This run uses the ASAP7 PDK with modified .lib files. The gates' delay, capacitance and power values were changed, so the results differ from those of the original ASAP7. The other PDK files (.lef, .gds, wire RC) are unchanged.

$ cat src/rtl/dm_pkg.sv
// Shared constants and FSM state encoding for the data-memory responder.
// Defaults match a 16-bit CPU with a 256-word data memory and two wait states.
// Imported by dm_responder and dm_ram.
package dm_pkg;
  localparam int DM_DATA_W   = 16;
  localparam int DM_ADDR_W   = 16;
  localparam int DM_DEPTH    = 256;
  localparam int DM_WAIT_CYC = 2;
  // Wait counter wide enough for the largest legal wait-state count (15)
  localparam int DM_CNT_W    = 4;

  typedef enum logic [1:0] {
    IDLE = 2'd0,
    WAIT = 2'd1,
    RESP = 2'd2
  } dm_state_t;
endpackage

$ cat src/rtl/dm_ram.sv
// Word storage: synchronous write, combinational read on one shared index.
// Read data follows the index within the same cycle; write lands at the clock edge.
// No flow control; the caller decides when a write is allowed.
module dm_ram
  import dm_pkg::*;
#(
  parameter int DATA_W = DM_DATA_W,
  parameter int DEPTH  = DM_DEPTH,
  parameter int IDX_W  = $clog2(DEPTH)
) (
  input  logic              i_clk,
  input  logic              i_we,
  input  logic [IDX_W-1:0]  i_idx,
  input  logic [DATA_W-1:0] i_wdata,
  output logic [DATA_W-1:0] o_rdata
);

  logic [DATA_W-1:0] r_mem [DEPTH];

  // Store path; contents are never cleared, so reset leaves memory intact
  always_ff @(posedge i_clk) begin
    if (i_we) begin
      r_mem[i_idx] <= i_wdata;
    end
  end

  assign o_rdata = r_mem[i_idx];

endmodule

$ cat src/rtl/dm_responder.sv
// Memory-side responder: accepts one CPU access, waits WAIT_CYC cycles, then acks.
// Latency WAIT_CYC+1 cycles from acceptance to the one-cycle ACK pulse.
// New requests are only taken in IDLE; REQ is ignored while an access is in flight.
module dm_responder
  import dm_pkg::*;
#(
  parameter int DATA_W   = DM_DATA_W,
  parameter int ADDR_W   = DM_ADDR_W,
  parameter int DEPTH    = DM_DEPTH,
  parameter int WAIT_CYC = DM_WAIT_CYC
) (
  input  logic              CLK,
  input  logic              START,
  input  logic              REQ,
  input  logic              WE,
  input  logic [ADDR_W-1:0] ADDR,
  input  logic [DATA_W-1:0] WDATA,
  output logic              ACK,
  output logic [DATA_W-1:0] RDATA,
  output logic              BUSY,
  output logic              ERR
);

  localparam int IDX_W = $clog2(DEPTH);
  // One extra bit so a DEPTH equal to 2**ADDR_W still compares correctly
  localparam logic [ADDR_W:0] LIM = (ADDR_W+1)'(DEPTH);

  dm_state_t           r_state;
  logic [DM_CNT_W-1:0] r_cnt;
  logic                r_we;
  logic [ADDR_W-1:0]   r_addr;
  logic [DATA_W-1:0]   r_wdata;
  logic                r_ack;
  logic                r_busy;
  logic                r_err;
  logic [DATA_W-1:0]   r_rdata;

  logic [ADDR_W-1:0]   w_addr;
  logic                w_oor;
  logic                w_wr;
  logic [DATA_W-1:0]   w_mem_rdata;
  logic [DATA_W-1:0]   w_load_dat;

  // In IDLE the live address is used so a zero-wait access can respond in the next cycle
  assign w_addr     = (r_state == IDLE) ? ADDR : r_addr;
  assign w_oor      = ({1'b0, w_addr} >= LIM);
  assign w_load_dat = w_oor ? '0 : w_mem_rdata;
  // Store commits at the edge ending RESP, unless out of range or aborted by reset
  assign w_wr       = (r_state == RESP) && r_we && !w_oor && !START;

  dm_ram #(
    .DATA_W (DATA_W),
    .DEPTH  (DEPTH),
    .IDX_W  (IDX_W)
  ) u_ram (
    .i_clk   (CLK),
    .i_we    (w_wr),
    .i_idx   (w_addr[IDX_W-1:0]),
    .i_wdata (r_wdata),
    .o_rdata (w_mem_rdata)
  );

  // Accept, count wait states, pulse ACK with registered ERR/RDATA, return to IDLE
  always_ff @(posedge CLK) begin
    if (START) begin
      r_state <= IDLE;
      r_cnt   <= '0;
      r_ack   <= 1'b0;
      r_busy  <= 1'b0;
      r_err   <= 1'b0;
      r_rdata <= '0;
    end else begin
      case (r_state)
        IDLE: begin
          r_ack <= 1'b0;
          r_err <= 1'b0;
          if (REQ) begin
            r_we    <= WE;
            r_addr  <= ADDR;
            r_wdata <= WDATA;
            r_cnt   <= DM_CNT_W'(WAIT_CYC);
            r_busy  <= 1'b1;
            if (WAIT_CYC == 0) begin
              r_state <= RESP;
              r_ack   <= 1'b1;
              r_err   <= w_oor;
              if (!WE) r_rdata <= w_load_dat;
            end else begin
              r_state <= WAIT;
            end
          end
        end
        WAIT: begin
          r_cnt <= r_cnt - 1'b1;
          if (r_cnt == DM_CNT_W'(1)) begin
            r_state <= RESP;
            r_ack   <= 1'b1;
            r_err   <= w_oor;
            if (!r_we) r_rdata <= w_load_dat;
          end
        end
        RESP: begin
          r_state <= IDLE;
          r_ack   <= 1'b0;
          r_err   <= 1'b0;
          r_busy  <= 1'b0;
        end
        default: r_state <= IDLE;
      endcase
    end
  end

  assign ACK   = r_ack;
  assign BUSY  = r_busy;
  assign ERR   = r_err;
  assign RDATA = r_rdata;

endmodule

$ cat config.mk
export PLATFORM = asap7
export DESIGN_NAME = dm_responder
export DESIGN_NICKNAME = d
export VERILOG_FILES = /design/src/rtl/dm_pkg.sv /design/src/rtl/dm_ram.sv /design/src/rtl/dm_responder.sv
export SDC_FILE = /design/constraint.sdc
export NUM_CORES = 2
export LEC_CHECK = 0
export BUFFER_PORTS_ARGS = -buffer_cell BUFx3_ASAP7_75t_R
export CAP_MARGIN = 20
export CORE_MARGIN = 1
export CORE_UTILIZATION = 30
export CORNER = WC
export DETAILED_ROUTE_END_ITERATION = 10
export SETUP_SLACK_MARGIN = 30.0
export SLEW_MARGIN = 10
export SYNTH_ARGS = -nofsm -noshare
export SYNTH_HDL_FRONTEND = slang
export SYNTH_SLANG_ARGS = --single-unit
export WC_NLDM_LIB_FILES = /design/modified/asap7sc7p5t_AO_RVT_SS_nldm_211120.lib /design/modified/asap7sc7p5t_INVBUF_RVT_SS_nldm_220122.lib /design/modified/asap7sc7p5t_OA_RVT_SS_nldm_211120.lib /design/modified/asap7sc7p5t_SIMPLE_RVT_SS_nldm_211120.lib /design/modified/asap7sc7p5t_SEQ_RVT_SS_nldm_220123.lib
$ cat constraint.sdc
# times in ps, capacitances in fF
create_clock -name CLK -period 480 [get_ports CLK]
set_clock_uncertainty 5 [all_clocks]
set_input_delay 24 -clock CLK [delete_from_list [all_inputs] [get_ports CLK]]
set_output_delay 24 -clock CLK [all_outputs]
set_load 5 [all_outputs]
$ cat asap7_excerpts/config.mk
# From asap7/config.mk (excerpt)
# The design's config.mk overrides what is set with ?=.
export DONT_USE_CELLS          = *x1p*_ASAP7* *xp*_ASAP7*
export DONT_USE_CELLS          += SDF* ICG*
export PLACE_DENSITY ?= 0.60
export MIN_ROUTING_LAYER       ?= M2
export MIN_CLK_ROUTING_LAYER   ?= M4
export MAX_ROUTING_LAYER       ?= M7
$ cat asap7_excerpts/tech.lef
# From asap7/lef/asap7_tech_1x_201209.lef (excerpt)
LAYER M2
  TYPE ROUTING ;
  DIRECTION HORIZONTAL ;
  WIDTH 0.018 ;
  PITCH 0.045 0.036 ;
END M2
LAYER M3
  TYPE ROUTING ;
  DIRECTION VERTICAL ;
  PITCH 0.036 ;
  WIDTH 0.018 ;
END M3
LAYER M4
  TYPE ROUTING ;
  DIRECTION HORIZONTAL ;
  PITCH 0.048 ;
  WIDTH 0.024 ;
END M4
LAYER M5
  TYPE ROUTING ;
  DIRECTION VERTICAL ;
  PITCH 0.048 ;
  WIDTH 0.024 ;
END M5
LAYER M6
  TYPE ROUTING ;
  DIRECTION HORIZONTAL ;
  PITCH 0.064 ;
  WIDTH 0.032 ;
END M6
LAYER M7
  TYPE ROUTING ;
  DIRECTION VERTICAL ;
  PITCH 0.064 ;
  WIDTH 0.032 ;
  TYPE ROUTING ;
  DIRECTION VERTICAL ;
END M7
# From asap7/lef/asap7sc7p5t_28_R_1x_220121a.lef (excerpt)
SITE asap7sc7p5t
  CLASS CORE ;
  SIZE 0.054 BY 0.270 ;
END asap7sc7p5t
$ cat asap7_excerpts/setRC.tcl
# From asap7/setRC.tcl (excerpt)
# kohm/um and fF/um, for estimates until the routed wires are extracted.
set_layer_rc -layer M2 -resistance 4.62311E-02 -capacitance 1.84542E-01
set_layer_rc -layer M3 -resistance 3.63251E-02 -capacitance 1.53955E-01
set_layer_rc -layer M4 -resistance 2.03083E-02 -capacitance 1.89434E-01
set_layer_rc -layer M5 -resistance 1.93005E-02 -capacitance 1.71593E-01
set_layer_rc -layer M6 -resistance 1.18619E-02 -capacitance 1.76146E-01
set_layer_rc -layer M7 -resistance 1.25311E-02 -capacitance 1.47030E-01
set_wire_rc -signal -resistance 3.23151E-02 -capacitance 1.73323E-01
set_wire_rc -clock -resistance 5.13971E-02 -capacitance 1.44549E-01
$ cat asap7_excerpts/modified/cells.lib
/* Modified .lib (not the original ASAP7 values) */
/* Excerpt of the modified library that the flow read. It holds, for a selection of cell families,
   the type with the most instances after synthesis. Some cells of the worst setup path after
   synthesis are included. Delay tables are given for some arcs of that path, cut to the rows and
   columns near its slews and loads. Where several tables fit an arc's edges, the slowest sets its
   delay; tables that set no delay on this path are left out. The other tables are samples, cut to
   their first index points. Units and nominal conditions, the same in each file, are given once.
   Everything else is left out. */
/* /design/modified/asap7sc7p5t_AO_RVT_SS_nldm_211120.lib (modified) */
library (asap7sc7p5t_AO_RVT_SS_nldm_211120) {
  delay_model : table_lookup;
  capacitive_load_unit (1,ff);
  leakage_power_unit : "1pW";
  time_unit : "1ps";
  voltage_unit : "1V";
  input_threshold_pct_fall : 50;
  input_threshold_pct_rise : 50;
  nom_voltage : 0.63;
  output_threshold_pct_fall : 50;
  output_threshold_pct_rise : 50;
  slew_lower_threshold_pct_fall : 10;
  slew_lower_threshold_pct_rise : 10;
  slew_upper_threshold_pct_fall : 90;
  slew_upper_threshold_pct_rise : 90;
  lu_table_template (delay_template_7x7_x1) {
    variable_1 : input_net_transition;
    variable_2 : total_output_net_capacitance;
  }
  power_lut_template (power_template_7x7_x1) {
    variable_1 : input_transition_time;
    variable_2 : total_output_net_capacitance;
  }
  cell (AO21x1_ASAP7_75t_R) {
    area : 0.08748;
    pin (Y) {
      direction : output;
      function : "(A1 * A2) + (B)";
      timing () {
        related_pin : "A2";
        timing_sense : positive_unate;
        timing_type : combinational;
        cell_fall (delay_template_7x7_x1) {
          index_1 ("5, 10, 20");
          index_2 ("0.72, 1.44, 2.88");
          values ( \
            "14.053, 16.2931, 20.147", \
            "14.6086, 16.8556, 20.7195", \
            "16.0237, 18.2654, 22.1393" \
          );
        }
      }
    }
    pin (A1) {
      direction : input;
      capacitance : 0.632842;
      rise_capacitance : 0.632842;
      fall_capacitance : 0.623684;
    }
    pin (A2) {
      direction : input;
      capacitance : 0.64975;
      rise_capacitance : 0.649457;
      fall_capacitance : 0.64975;
    }
    pin (B) {
      direction : input;
      capacitance : 0.650843;
      rise_capacitance : 0.646169;
      fall_capacitance : 0.650843;
    }
  }
  cell (AOI21x1_ASAP7_75t_R) {
    area : 0.11664;
    leakage_power () {
      value : 1501.28;
    }
    pin (Y) {
      direction : output;
      function : "(!A1 * !B) + (!A2 * !B)";
      internal_power () {
        related_pin : "B";
        when : "(!A1 * !A2)";
        rise_power (power_template_7x7_x1) {
          index_1 ("5, 10, 20");
          index_2 ("0.36, 0.72, 1.44");
          values ( \
            "0.319037, 0.322943, 0.326743", \
            "0.313538, 0.31561, 0.320988", \
            "0.307193, 0.309233, 0.311608" \
          );
        }
      }
    }
    pin (A1) {
      direction : input;
      capacitance : 1.26622;
      rise_capacitance : 1.2556;
      fall_capacitance : 1.26622;
    }
    pin (A2) {
      direction : input;
      capacitance : 1.08898;
      rise_capacitance : 1.08898;
      fall_capacitance : 1.08622;
    }
    pin (B) {
      direction : input;
      capacitance : 1.31161;
      rise_capacitance : 1.31161;
      fall_capacitance : 1.30902;
    }
  }
}
/* /design/modified/asap7sc7p5t_INVBUF_RVT_SS_nldm_220122.lib (modified) */
library (asap7sc7p5t_INVBUF_RVT_SS_nldm_211120) {
  lu_table_template (delay_template_7x7_x1) {
    variable_1 : input_net_transition;
    variable_2 : total_output_net_capacitance;
  }
  cell (BUFx12f_ASAP7_75t_R) {
    area : 0.26244;
    pin (Y) {
      direction : output;
      function : "A";
      timing () {
        related_pin : "A";
        timing_sense : positive_unate;
        timing_type : combinational;
        cell_fall (delay_template_7x7_x1) {
          index_1 ("10, 20");
          index_2 ("5.76, 11.52");
          values ( \
            "17.594, 19.9886", \
            "20.0509, 22.4527" \
          );
        }
      }
    }
    pin (A) {
      direction : input;
      capacitance : 2.37161;
      rise_capacitance : 2.37161;
      fall_capacitance : 2.37055;
    }
  }
  cell (BUFx2_ASAP7_75t_R) {
    area : 0.0729;
    leakage_power () {
      value : 1376.71;
    }
    pin (Y) {
      direction : output;
      function : "A";
    }
    pin (A) {
      direction : input;
      capacitance : 0.552085;
      rise_capacitance : 0.552085;
      fall_capacitance : 0.551949;
    }
  }
  cell (INVx1_ASAP7_75t_R) {
    area : 0.04374;
    leakage_power () {
      value : 714.23;
    }
    pin (Y) {
      direction : output;
      function : "!A";
      timing () {
        related_pin : "A";
        timing_sense : negative_unate;
        timing_type : combinational;
        cell_rise (delay_template_7x7_x1) {
          index_1 ("5, 10, 20");
          index_2 ("0.72, 1.44, 2.88");
          values ( \
            "7.15394, 10.5288, 17.1927", \
            "8.42796, 11.8261, 18.4976", \
            "10.9512, 14.4207, 21.1072" \
          );
        }
      }
    }
    pin (A) {
      direction : input;
      capacitance : 0.659793;
      rise_capacitance : 0.659793;
      fall_capacitance : 0.659048;
    }
  }
}
/* /design/modified/asap7sc7p5t_OA_RVT_SS_nldm_211120.lib (modified) */
library (asap7sc7p5t_OA_RVT_SS_nldm_211120) {
  lu_table_template (delay_template_7x7_x1) {
    variable_1 : input_net_transition;
    variable_2 : total_output_net_capacitance;
  }
  cell (OA22x2_ASAP7_75t_R) {
    area : 0.1458;
    leakage_power () {
      value : 1942.45;
    }
    pin (Y) {
      direction : output;
      function : "(A1 * B1) + (A1 * B2) + (A2 * B1) + (A2 * B2)";
      timing () {
        related_pin : "B1";
        timing_sense : positive_unate;
        timing_type : combinational;
        when : "(A1 * !A2 * !B2)";
        cell_fall (delay_template_7x7_x1) {
          index_1 ("5, 10, 20, 40");
          index_2 ("1.44, 2.88");
          values ( \
            "20.5377, 23.4675", \
            "21.2413, 24.1695", \
            "22.544, 25.4703", \
            "25.1268, 28.0496" \
          );
        }
      }
    }
    pin (A1) {
      direction : input;
      capacitance : 0.530784;
      rise_capacitance : 0.526453;
      fall_capacitance : 0.530784;
    }
    pin (A2) {
      direction : input;
      capacitance : 0.570842;
      rise_capacitance : 0.570773;
      fall_capacitance : 0.570842;
    }
    pin (B1) {
      direction : input;
      capacitance : 0.483788;
      rise_capacitance : 0.483788;
      fall_capacitance : 0.483377;
    }
    pin (B2) {
      direction : input;
      capacitance : 0.539007;
      rise_capacitance : 0.539007;
      fall_capacitance : 0.533548;
    }
  }
}
/* /design/modified/asap7sc7p5t_SIMPLE_RVT_SS_nldm_211120.lib (modified) */
library (asap7sc7p5t_SIMPLE_RVT_SS_nldm_211120) {
  lu_table_template (delay_template_7x7_x1) {
    variable_1 : input_net_transition;
    variable_2 : total_output_net_capacitance;
  }
  power_lut_template (power_template_7x7_x1) {
    variable_1 : input_transition_time;
    variable_2 : total_output_net_capacitance;
  }
  cell (AND2x2_ASAP7_75t_R) {
    area : 0.08748;
    leakage_power () {
      value : 1942.28;
    }
    pin (Y) {
      direction : output;
      function : "(A * B)";
      internal_power () {
        related_pin : "B";
        rise_power (power_template_7x7_x1) {
          index_1 ("5, 10");
          index_2 ("1.44, 2.88, 5.76");
          values ( \
            "0.159675, 0.166633, 0.172812", \
            "0.157722, 0.164219, 0.170567" \
          );
        }
      }
    }
    pin (A) {
      direction : input;
      capacitance : 0.492246;
      rise_capacitance : 0.492246;
      fall_capacitance : 0.480869;
    }
    pin (B) {
      direction : input;
      capacitance : 0.539427;
      rise_capacitance : 0.538877;
      fall_capacitance : 0.539427;
    }
  }
  cell (AND2x4_ASAP7_75t_R) {
    area : 0.1458;
    pin (Y) {
      direction : output;
      function : "(A * B)";
      timing () {
        related_pin : "B";
        timing_sense : positive_unate;
        timing_type : combinational;
        cell_fall (delay_template_7x7_x1) {
          index_1 ("10, 20, 40");
          index_2 ("2.88, 5.76, 11.52");
          values ( \
            "13.8336, 16.0593, 19.8405", \
            "15.5613, 17.7799, 21.5708", \
            "18.9577, 21.1174, 24.9024" \
          );
        }
      }
    }
    pin (A) {
      direction : input;
      capacitance : 1.04809;
      rise_capacitance : 1.04809;
      fall_capacitance : 1.02659;
    }
    pin (B) {
      direction : input;
      capacitance : 1.00636;
      rise_capacitance : 1.00577;
      fall_capacitance : 1.00636;
    }
  }
  cell (NAND2x1_ASAP7_75t_R) {
    area : 0.08748;
    leakage_power () {
      value : 887.313;
    }
    pin (Y) {
      direction : output;
      function : "(!A) + (!B)";
      timing () {
        related_pin : "A";
        timing_sense : negative_unate;
        timing_type : combinational;
        cell_rise (delay_template_7x7_x1) {
          index_1 ("5, 10");
          index_2 ("0.72, 1.44");
          values ( \
            "10.2654, 13.5204", \
            "11.393, 14.676" \
          );
        }
      }
    }
    pin (A) {
      direction : input;
      capacitance : 1.11913;
      rise_capacitance : 1.11913;
      fall_capacitance : 1.07983;
    }
    pin (B) {
      direction : input;
      capacitance : 1.11858;
      rise_capacitance : 1.11847;
      fall_capacitance : 1.11858;
    }
  }
  cell (NOR2x1_ASAP7_75t_R) {
    area : 0.08748;
    leakage_power () {
      value : 1027.92;
    }
    pin (Y) {
      direction : output;
      function : "(!A * !B)";
      timing () {
        related_pin : "A";
        timing_sense : negative_unate;
        timing_type : combinational;
        cell_rise (delay_template_7x7_x1) {
          index_1 ("5, 10");
          index_2 ("0.72, 1.44");
          values ( \
            "8.22737, 10.9709", \
            "9.19031, 11.9542" \
          );
        }
      }
    }
    pin (A) {
      direction : input;
      capacitance : 1.15645;
      rise_capacitance : 1.1231;
      fall_capacitance : 1.15645;
    }
    pin (B) {
      direction : input;
      capacitance : 1.17545;
      rise_capacitance : 1.17545;
      fall_capacitance : 1.17334;
    }
  }
  cell (OR3x1_ASAP7_75t_R) {
    area : 0.08748;
    leakage_power () {
      value : 1466.12;
    }
    pin (Y) {
      direction : output;
      function : "(A) + (B) + (C)";
      timing () {
        related_pin : "C";
        timing_sense : positive_unate;
        timing_type : combinational;
        cell_fall (delay_template_7x7_x1) {
          index_1 ("5, 10, 20");
          index_2 ("1.44, 2.88, 5.76");
          values ( \
            "45.2518, 53.6514, 68.0556", \
            "46.3258, 54.7409, 69.1453", \
            "48.184, 56.5805, 70.9776" \
          );
        }
      }
    }
    pin (A) {
      direction : input;
      capacitance : 0.669998;
      rise_capacitance : 0.669998;
      fall_capacitance : 0.669096;
    }
    pin (B) {
      direction : input;
      capacitance : 0.623302;
      rise_capacitance : 0.615257;
      fall_capacitance : 0.623302;
    }
    pin (C) {
      direction : input;
      capacitance : 0.623937;
      rise_capacitance : 0.613038;
      fall_capacitance : 0.623937;
    }
  }
}
/* /design/modified/asap7sc7p5t_SEQ_RVT_SS_nldm_220123.lib (modified) */
library (asap7sc7p5t_SEQ_RVT_SS_nldm_220123) {
  lu_table_template (delay_template_7x7) {
    variable_1 : input_net_transition;
    variable_2 : total_output_net_capacitance;
  }
  power_lut_template (passive_power_template_7x1) {
    variable_1 : input_transition_time;
  }
  cell (DFFHQNx1_ASAP7_75t_R) {
    area : 0.2916;
    leakage_power () {
      value : 1857.46;
    }
    pin (QN) {
      direction : output;
      function : "IQN";
      timing () {
        related_pin : "CLK";
        timing_sense : non_unate;
        timing_type : rising_edge;
        cell_fall (delay_template_7x7) {
          index_1 ("5, 10");
          index_2 ("0.72, 1.44");
          values ( \
            "33.7822, 37.8532", \
            "34.6705, 38.7394" \
          );
        }
      }
    }
    pin (CLK) {
      direction : input;
      capacitance : 0.415373;
      rise_capacitance : 0.415307;
      fall_capacitance : 0.415373;
      internal_power () {
        when : "(!D * !QN)";
        fall_power (passive_power_template_7x1) {
          index_1 ("5, 10, 20");
          values ( \
            "0.410685, 0.408771, 0.405043" \
          );
        }
      }
    }
    pin (D) {
      direction : input;
      capacitance : 0.487995;
      rise_capacitance : 0.487995;
      fall_capacitance : 0.482351;
    }
    ff (IQN,IQNN) {
      clocked_on : "CLK";
      next_state : "!D";
    }
  }
}
Results with the modified .lib:
Word-level counts from Yosys, hierarchy flattened:

Memories as Yosys holds them, arrays and structs flattened.
Index checks and enable logic that the tools add are counted.

* $add $sub $neg: 1
* magnitude comparators: 1
* equal/unequal tests: 5
* mux-type cells: 15
* bitwise gates (word level): 2
* reductions and logical operators: 16

Operator list (number)
* $mux 16: 2
* $ge 16x9->1 const B: 1
* $pmux 4 s2: 1
* $reduce_and 2->1: 4
* $pmux 1 s2: 3
* $reduce_and 3->1: 2
* $reduce_bool 2->1: 3
* $mux 1: 5
* $eq 4x1->1 const B: 1
* $mux 2: 2
* $mux 4: 1
* $ne 2x2->1 const B: 2
* $pmux 2 s2: 1
* $sub 4x1->4 const B: 1
* $logic_and 1x1->1: 3
* $eq 2x1->1 const B: 1
* $eq 2x2->1 const B: 1
* $logic_not 1->1: 2
* $logic_not 2->1: 1
* $not 1->1: 2
* $reduce_or 2->1: 1

* register bits after elaboration: 58
* memory bits (writable): 4096
* output and inout port bits: 19
* memories kept: 1

Memory list
* u_ram.r_mem: depth 256, width 16, read ports 1, clocked after memory_dff 0, write ports 1, RTL line dm_ram.sv:18 `logic [DATA_W-1:0] r_mem [DEPTH];`

Depth between registers and ports, before layout:

* depth after elaboration: 8
* depth in mapped cells: 15
* gate-level depth less buffers: 10

Hierarchy:

A second synthesis with hierarchy kept.

* cell total of the unflattened synthesis: 22141
* area, all modules: 2765.549 um^2

Modules (own cells, without submodules)
* dm_ram: instances 1, cells each 21847, area each 2727.568 um^2
* dm_responder: instances 1, cells each 294, area each 37.981 um^2

Worst setup path before layout:

Ideal clock, no wire load.

* kind: flip-flop to flip-flop
* from: register r_state[0]
* to: register r_rdata[14], in the netlist RDATA[14]
* arrival: 327.2 ps
* data required time: 460.5 ps
* setup slack: 133.3 ps
* stages on the path, launching flop included: 16
* cells stage by stage: DFFHQNx1 > BUFx6f > AND2x4 > BUFx6f > OR3x1 > AND2x4 > BUFx12f > BUFx12f > BUFx2 > OA22x2 > AO21x1 > AND4x1 > OA22x2 > AO21x1 > AND4x1 > OAI22x1

* word-level cells in the longest chain between the ends: 4

Ends and longest elaborated chain
* start, declared: RTL line dm_responder.sv:28 `dm_state_t r_state;`
* start signal, assigned: RTL line dm_responder.sv:66 `r_state <= IDLE;`
* start signal, assigned: RTL line dm_responder.sv:84 `r_state <= RESP;`
* start signal, assigned: RTL line dm_responder.sv:89 `r_state <= WAIT;`
* $logic_not 2->1: RTL line dm_responder.sv:45 `assign w_addr = (r_state == IDLE) ? ADDR : r_addr;`
* $mux 16: RTL line dm_responder.sv:45
* $mem_v2 256x16 or $ge 16x9->1 (tied branches)
* $mux 16: RTL line dm_responder.sv:47 `assign w_load_dat = w_oor ? '0 : w_mem_rdata;`
* end signal, assigned: RTL line dm_responder.sv:87 `if (!WE) r_rdata <= w_load_dat;`
* end signal, assigned: RTL line dm_responder.sv:99 `if (!r_we) r_rdata <= w_load_dat;`
* end, declared: RTL line dm_responder.sv:36 `logic [DATA_W-1:0] r_rdata;`

Parallel ways exist; a longest one is shown, timed or not.
A chain may end at the register's enable or synchronous reset.

Worst setup path in the final report:

* from: input port START
* to: memory u_ram.r_mem[247][12] (netlist name)

* word-level cells in the longest chain between the ends: 4

Ends and longest elaborated chain
* start, declared: RTL line dm_responder.sv:13 `input logic START,`
* $logic_not 1->1: RTL line dm_responder.sv:49 `assign w_wr = (r_state == RESP) && r_we && !w_oor && !START;`
* $logic_and 1x1->1: RTL line dm_responder.sv:49
* $mux 1: RTL line dm_ram.sv:22 `if (i_we) begin`
* $mux 1 (not written as such): RTL line dm_ram.sv:23 `r_mem[i_idx] <= i_wdata;`
* end, declared: RTL line dm_ram.sv:18

No other way between the ends.

Use of the excerpt's cells after synthesis:

Cells by type
* DFFHQNx1: number 4154, area of all instances 1211.306 um^2
* AND2x2: number 4106, area of all instances 359.193 um^2
* AOI21x1: number 4100, area of all instances 478.224 um^2
* OA22x2: number 2176, area of all instances 317.261 um^2
* BUFx2: number 1317, area of all instances 96.009 um^2
* AO21x1: number 1128, area of all instances 98.677 um^2
* OR3x1: number 267, area of all instances 23.357 um^2
* NOR2x1: number 41, area of all instances 3.587 um^2
* INVx1: number 36, area of all instances 1.575 um^2
* BUFx12f: number 27, area of all instances 7.086 um^2
* NAND2x1: number 20, area of all instances 1.750 um^2
* AND2x4: number 9, area of all instances 1.312 um^2
* types not in the excerpt (18): number 1239, area of all instances 133.013 um^2
* total: number 18620, area of all instances 2732.350 um^2

Worst setup path after synthesis, arc by arc:

Ideal clock, no wire load.

* kind: flip-flop to flip-flop
* launch clock arrival: 0.0 ps

Arc by arc
* DFFHQNx1: timing arc CLK to QN, edges rise to fall, input slew 0.0 ps, load 1.22 fF, cell delay 35.7 ps, arrival at the output 35.7 ps
* BUFx6f: timing arc A to Y, edges fall to fall, input slew 18.2 ps, load 9.09 fF, cell delay 24.0 ps, arrival at the output 59.7 ps
* AND2x4: timing arc B to Y, edges fall to fall, input slew 15.5 ps, load 1.84 fF, cell delay 14.0 ps, arrival at the output 73.7 ps
* BUFx6f: timing arc A to Y, edges fall to fall, input slew 6.0 ps, load 7.15 fF, cell delay 19.7 ps, arrival at the output 93.4 ps
* OR3x1: timing arc C to Y, edges fall to fall, input slew 13.3 ps, load 2.12 fF, cell delay 50.9 ps, arrival at the output 144.4 ps
* AND2x4: timing arc B to Y, edges fall to fall, input slew 30.4 ps, load 6.23 fF, cell delay 19.8 ps, arrival at the output 164.2 ps
* BUFx12f: timing arc A to Y, edges fall to fall, input slew 11.2 ps, load 10.49 fF, cell delay 19.8 ps, arrival at the output 184.0 ps
* BUFx12f: timing arc A to Y, edges fall to fall, input slew 11.7 ps, load 5.52 fF, cell delay 17.9 ps, arrival at the output 202.0 ps
* BUFx2: timing arc A to Y, edges fall to fall, input slew 8.7 ps, load 4.83 fF, cell delay 26.8 ps, arrival at the output 228.8 ps
* OA22x2: timing arc B1 to Y, edges fall to fall, input slew 21.5 ps, load 0.65 fF, cell delay 21.1 ps, arrival at the output 249.9 ps
* AO21x1: timing arc A2 to Y, edges fall to fall, input slew 7.7 ps, load 0.61 fF, cell delay 14.0 ps, arrival at the output 263.9 ps
* AND4x1: timing arc A to Y, edges fall to fall, input slew 7.0 ps, load 0.48 fF, cell delay 9.6 ps, arrival at the output 273.6 ps
* OA22x2: timing arc B1 to Y, edges fall to fall, input slew 5.2 ps, load 0.62 fF, cell delay 18.9 ps, arrival at the output 292.5 ps
* AO21x1: timing arc A1 to Y, edges fall to fall, input slew 7.7 ps, load 0.55 fF, cell delay 14.3 ps, arrival at the output 306.8 ps
* AND4x1: timing arc C to Y, edges fall to fall, input slew 6.8 ps, load 0.94 fF, cell delay 11.8 ps, arrival at the output 318.6 ps
* OAI22x1: timing arc B1 to Y, edges fall to rise, input slew 7.2 ps, load 0.49 fF, cell delay 8.7 ps, arrival at the output 327.2 ps

* arrival: 327.2 ps
* data required time: 460.5 ps
* setup slack: 133.3 ps

Results with the modified .lib:
==> flow_summary_export.csv <==
group,metric,value,unit
sta,finalWorstSetupSlack,18.1,ps
yosys,synth_seq_cells,4154,
yosys,synth_fp_nets,18700,
clocking,cts.sinks,4154,
routing,wl_m3,37200,um
floorplan,dieWidth,97.4,um
grt,grt_pass1_wl,107000,um
sta,setup_viol,0,
yosys,async_reset_ff_share,0,%
sta,rsz0062_at_grt,"yes",
routing,vias,177000,
worst_setup_path,path_common_cell,"BUFx2",
yosys,synthTopCellsByCount,"4,154 x DFFHQNx1, 4,106 x AND2x2, 4,100 x AOI21x1",
placed_design,place_ws,13.0,ps
clocking,cts_buffers,216,
worst_setup_path,arrival,577,ps
sta,fmax,2160,MHz
routing,antenna_left,0,
worst_setup_path,r2r-start,"r_state[1]$_SDFFE_PP0P_",
yosys,yosysMostFrequentCell,"DFFHQNx1",
layout,final-seq-area,0.00121,mm^2
placed_design,hpwl,50200,um
routing,route.detailed.drc,0,
power_and_ir_drop,cellLeakagePower,29200,nW
worst_setup_path,slowest_stage,"OR3x1",
layout,nFillCells,38100,
worst_setup_path,required,595,ps
grt,grt_max_degree,120,
floorplan,dieArea,0.00949,mm^2
placed_design,gp_congestion,0.589,
worst_setup_path,crit_start,"START",
grt,grt_usage,9.26,%
sta,fin_crit_sh,96.2,%
worst_setup_path,rr_endpoint,"RDATA[11]$_SDFFE_PP0P_",
layout,stdcell_count,19600,
worst_setup_path,r2r_slack,20,ps
yosys,syn_area_per_cell,0.147,um^2
power_and_ir_drop,power.density,6840,mW/mm^2
worst_setup_path,cp-start-kind,"input port",
worst_setup_path,cpPeakStageDelay,66,ps
layout,area_delta_synth_final,3.50,%
routing,finalWirelength,76300,um
placed_design,dp.cells,18800,
layout,multi_input_area,0.00134,mm^2
sta,hold_viol,0,
routing,viasPerCell,9.04,
yosys,yosys_most_used_dff,"DFFHQNx1",
yosys,synthCells,18600,
clocking,clockRootBuffer,"BUFx24",
grt,grt_remaining_overflow,0,
floorplan,start_util,30.1,%
yosys,synthTopCellsByArea,"DFFHQNx1 44%, AOI21x1 18%, AND2x2 13%",
worst_setup_path,path_max_fanout,16,
yosys,synth-seq-area-share,44.3,%
sta,fin_tns_setup,0,ps
worst_setup_path,crit_end,"u_ram.r_mem[247][12]$_DFFE_PP_",
yosys,ys_types,30,
routing,initialDrtViolationCount,3392,
yosys,synth.largest_area_cell,"DFFHQNx1",
layout,drive_gt1_share,43.9,%
grt,grt_pass1_vias,153000,
routing,dr.pass1.iters,8,
yosys,synth_area,0.00273,mm^2
layout,finish.net_count,18200,
layout,fin_util,31.1,%
yosys,yosysWarnings,1,
floorplan,die_h,97.4,um
sta,tightest_slew,261,ps
clocking,cts.reportedPaths.clkPinSlew,17,ps
floorplan,ios,55,
sta,drv_slew,0,
routing,drt-wirelength-per-cell,3.89,um
worst_hold_path,hp-class,"flop to flop",
routing,wl_m4,6910,um
sta,slew_headroom,18.4,%
outcome,outcome,"completed",
clocking,clk_path_buf_depth,4,
clocking,cts_tree,"built",
placed_design,numPortBuffers,54,
yosys,synth_top_area_share,44.3,%
worst_setup_path,path_cells,"BUFx2 > BUFx2 > BUFx2 > BUFx2 > BUFx2 > BUFx2 > BUFx2 > BUFx3 > BUFx2 > BUFx2 > BUFx2 > INVx2 > AND5x1 > AND3x1 > BUFx3 > NAND2x2 > OR3x1 > BUFx5 > AOI21x1",
power_and_ir_drop,ir_drop,4290,uV
floorplan,std_cell_rows,353,
worst_setup_path,rr_worst_depth,12,
floorplan,core_area,0.00909,mm^2
worst_setup_path,crit_type,"input port to flop",
routing,drt-m2-wl,31000,um
job,maxCapViolCount,0,
worst_setup_path,endpoint_kind,"flop",
layout,num_antenna_cells,0,
sta,fin_crit,462,ps
clocking,htreeDepth,4,
clocking,clkLatencyLatePin,145,ps
-- timing repair --
item / CTS / global route
resized for setup: 11 / 72
endpoints found under the hold margin: 686 / 0
setup buffers: 7 / 20
pin swaps: 4 / 20
hold buffers: 350 / 0
gates cloned: 0 / 3
setup endpoints to repair: 29 / 1446
-- layout make-up --
type	count	share of cell area (%)
clock buffers	296	3.77
multi-input cells	12500	47.5
inverters	39	0.0629
clock inverters	106	0.372
repair buffers	1302	4.14
flip-flops and latches	4154	42.8
well taps	1238	1.28
-- worst max-delay path: cells and delay by family --
kind                   cells  cell delay, ps
buffers and inverters     14             318
and+or+nand+nor            4             184
AOI/OAI and AO/OA          1              11
-- layer usage --
metal	track usage [%]	share of wire, %	vias to the layer above
M6	0	0	0
M4	2.13	9.1	582
M7	0	0	-
M3	18.9	49	9103
M1	-	-	63900
M5	0.993	1.5	0
M2	22.8	41	104000
-- placed cells by master (no fill, tap or decap), drive strengths merged, types with 9 or more instances in the layout --
cell	n
AND2	4116
AND4	273
OAI22	18
NAND2	37
OA21	9
OR3	267
DFFHQN	4154
CKINVDC	10
NOR2	42
AOI21	4100
OA22	2176
INV	135
BUF	1598
AO21	1128
AND3	278
-- power breakdown --
part / internal [W] / leakage [nW] / switching [W]
logic: 0.00205 / 19200 / 0.00196
registers: 0.00741 / 8190 / 0.000117
clock network: 0.00493 / 1860 / 0.00286
-- kinds of logic (layout without fill, tap and decap cells) --
logic type | count (synthesis) | after routing | synth area share, %
compound gates | 7432 | 7432 | 32.9
buf+inv | 2010 | 1743 | 6.50
flops | 4154 | 4154 | 44.3
simple gates | 5024 | 5025 | 16.3
-- registers in the layout (all words and copies together) (netlist names) --
signal       count
RDATA           16
r_wdata         16
r_addr          16
ACK              1
u_ram.r_mem   4096
ERR              1
r_cnt            4
BUSY             1
r_we             1
r_state          2
-- through the flow --
step	area [um^2]	power [W]	hold slack (ps)
global route	2830	0.0197	31.6
CTS	2820	0.0193	1.04
finish	2830	0.0194	31.0
detailed placement	2680	0.0116	31.3
floorplan	2730	0.0108	24.6
global placement	2680	0.0116	30.8
-- worst min-delay path by stage --
stage / startpoint / endpoint / slack (ps) / depth (start not counted)
2_1_floorplan: ADDR[0] / r_addr[0]$_DFFE_PP_ / 25 / 1
5_1_grt: u_ram.r_mem[150][7]$_DFFE_PP_ / u_ram.r_mem[150][7]$_DFFE_PP_ / 32 / 1
6_report: u_ram.r_mem[180][11]$_DFFE_PP_ / u_ram.r_mem[180][11]$_DFFE_PP_ / 31 / 1
3_5_place_dp: u_ram.r_mem[72][8]$_DFFE_PP_ / u_ram.r_mem[72][8]$_DFFE_PP_ / 31 / 1
4_1_cts: REQ / r_cnt[2]$_SDFFE_PP0P_ / 1 / 12
3_3_place_gp: u_ram.r_mem[56][8]$_DFFE_PP_ / u_ram.r_mem[56][8]$_DFFE_PP_ / 31 / 1
(Power assumes the default switching activity.)
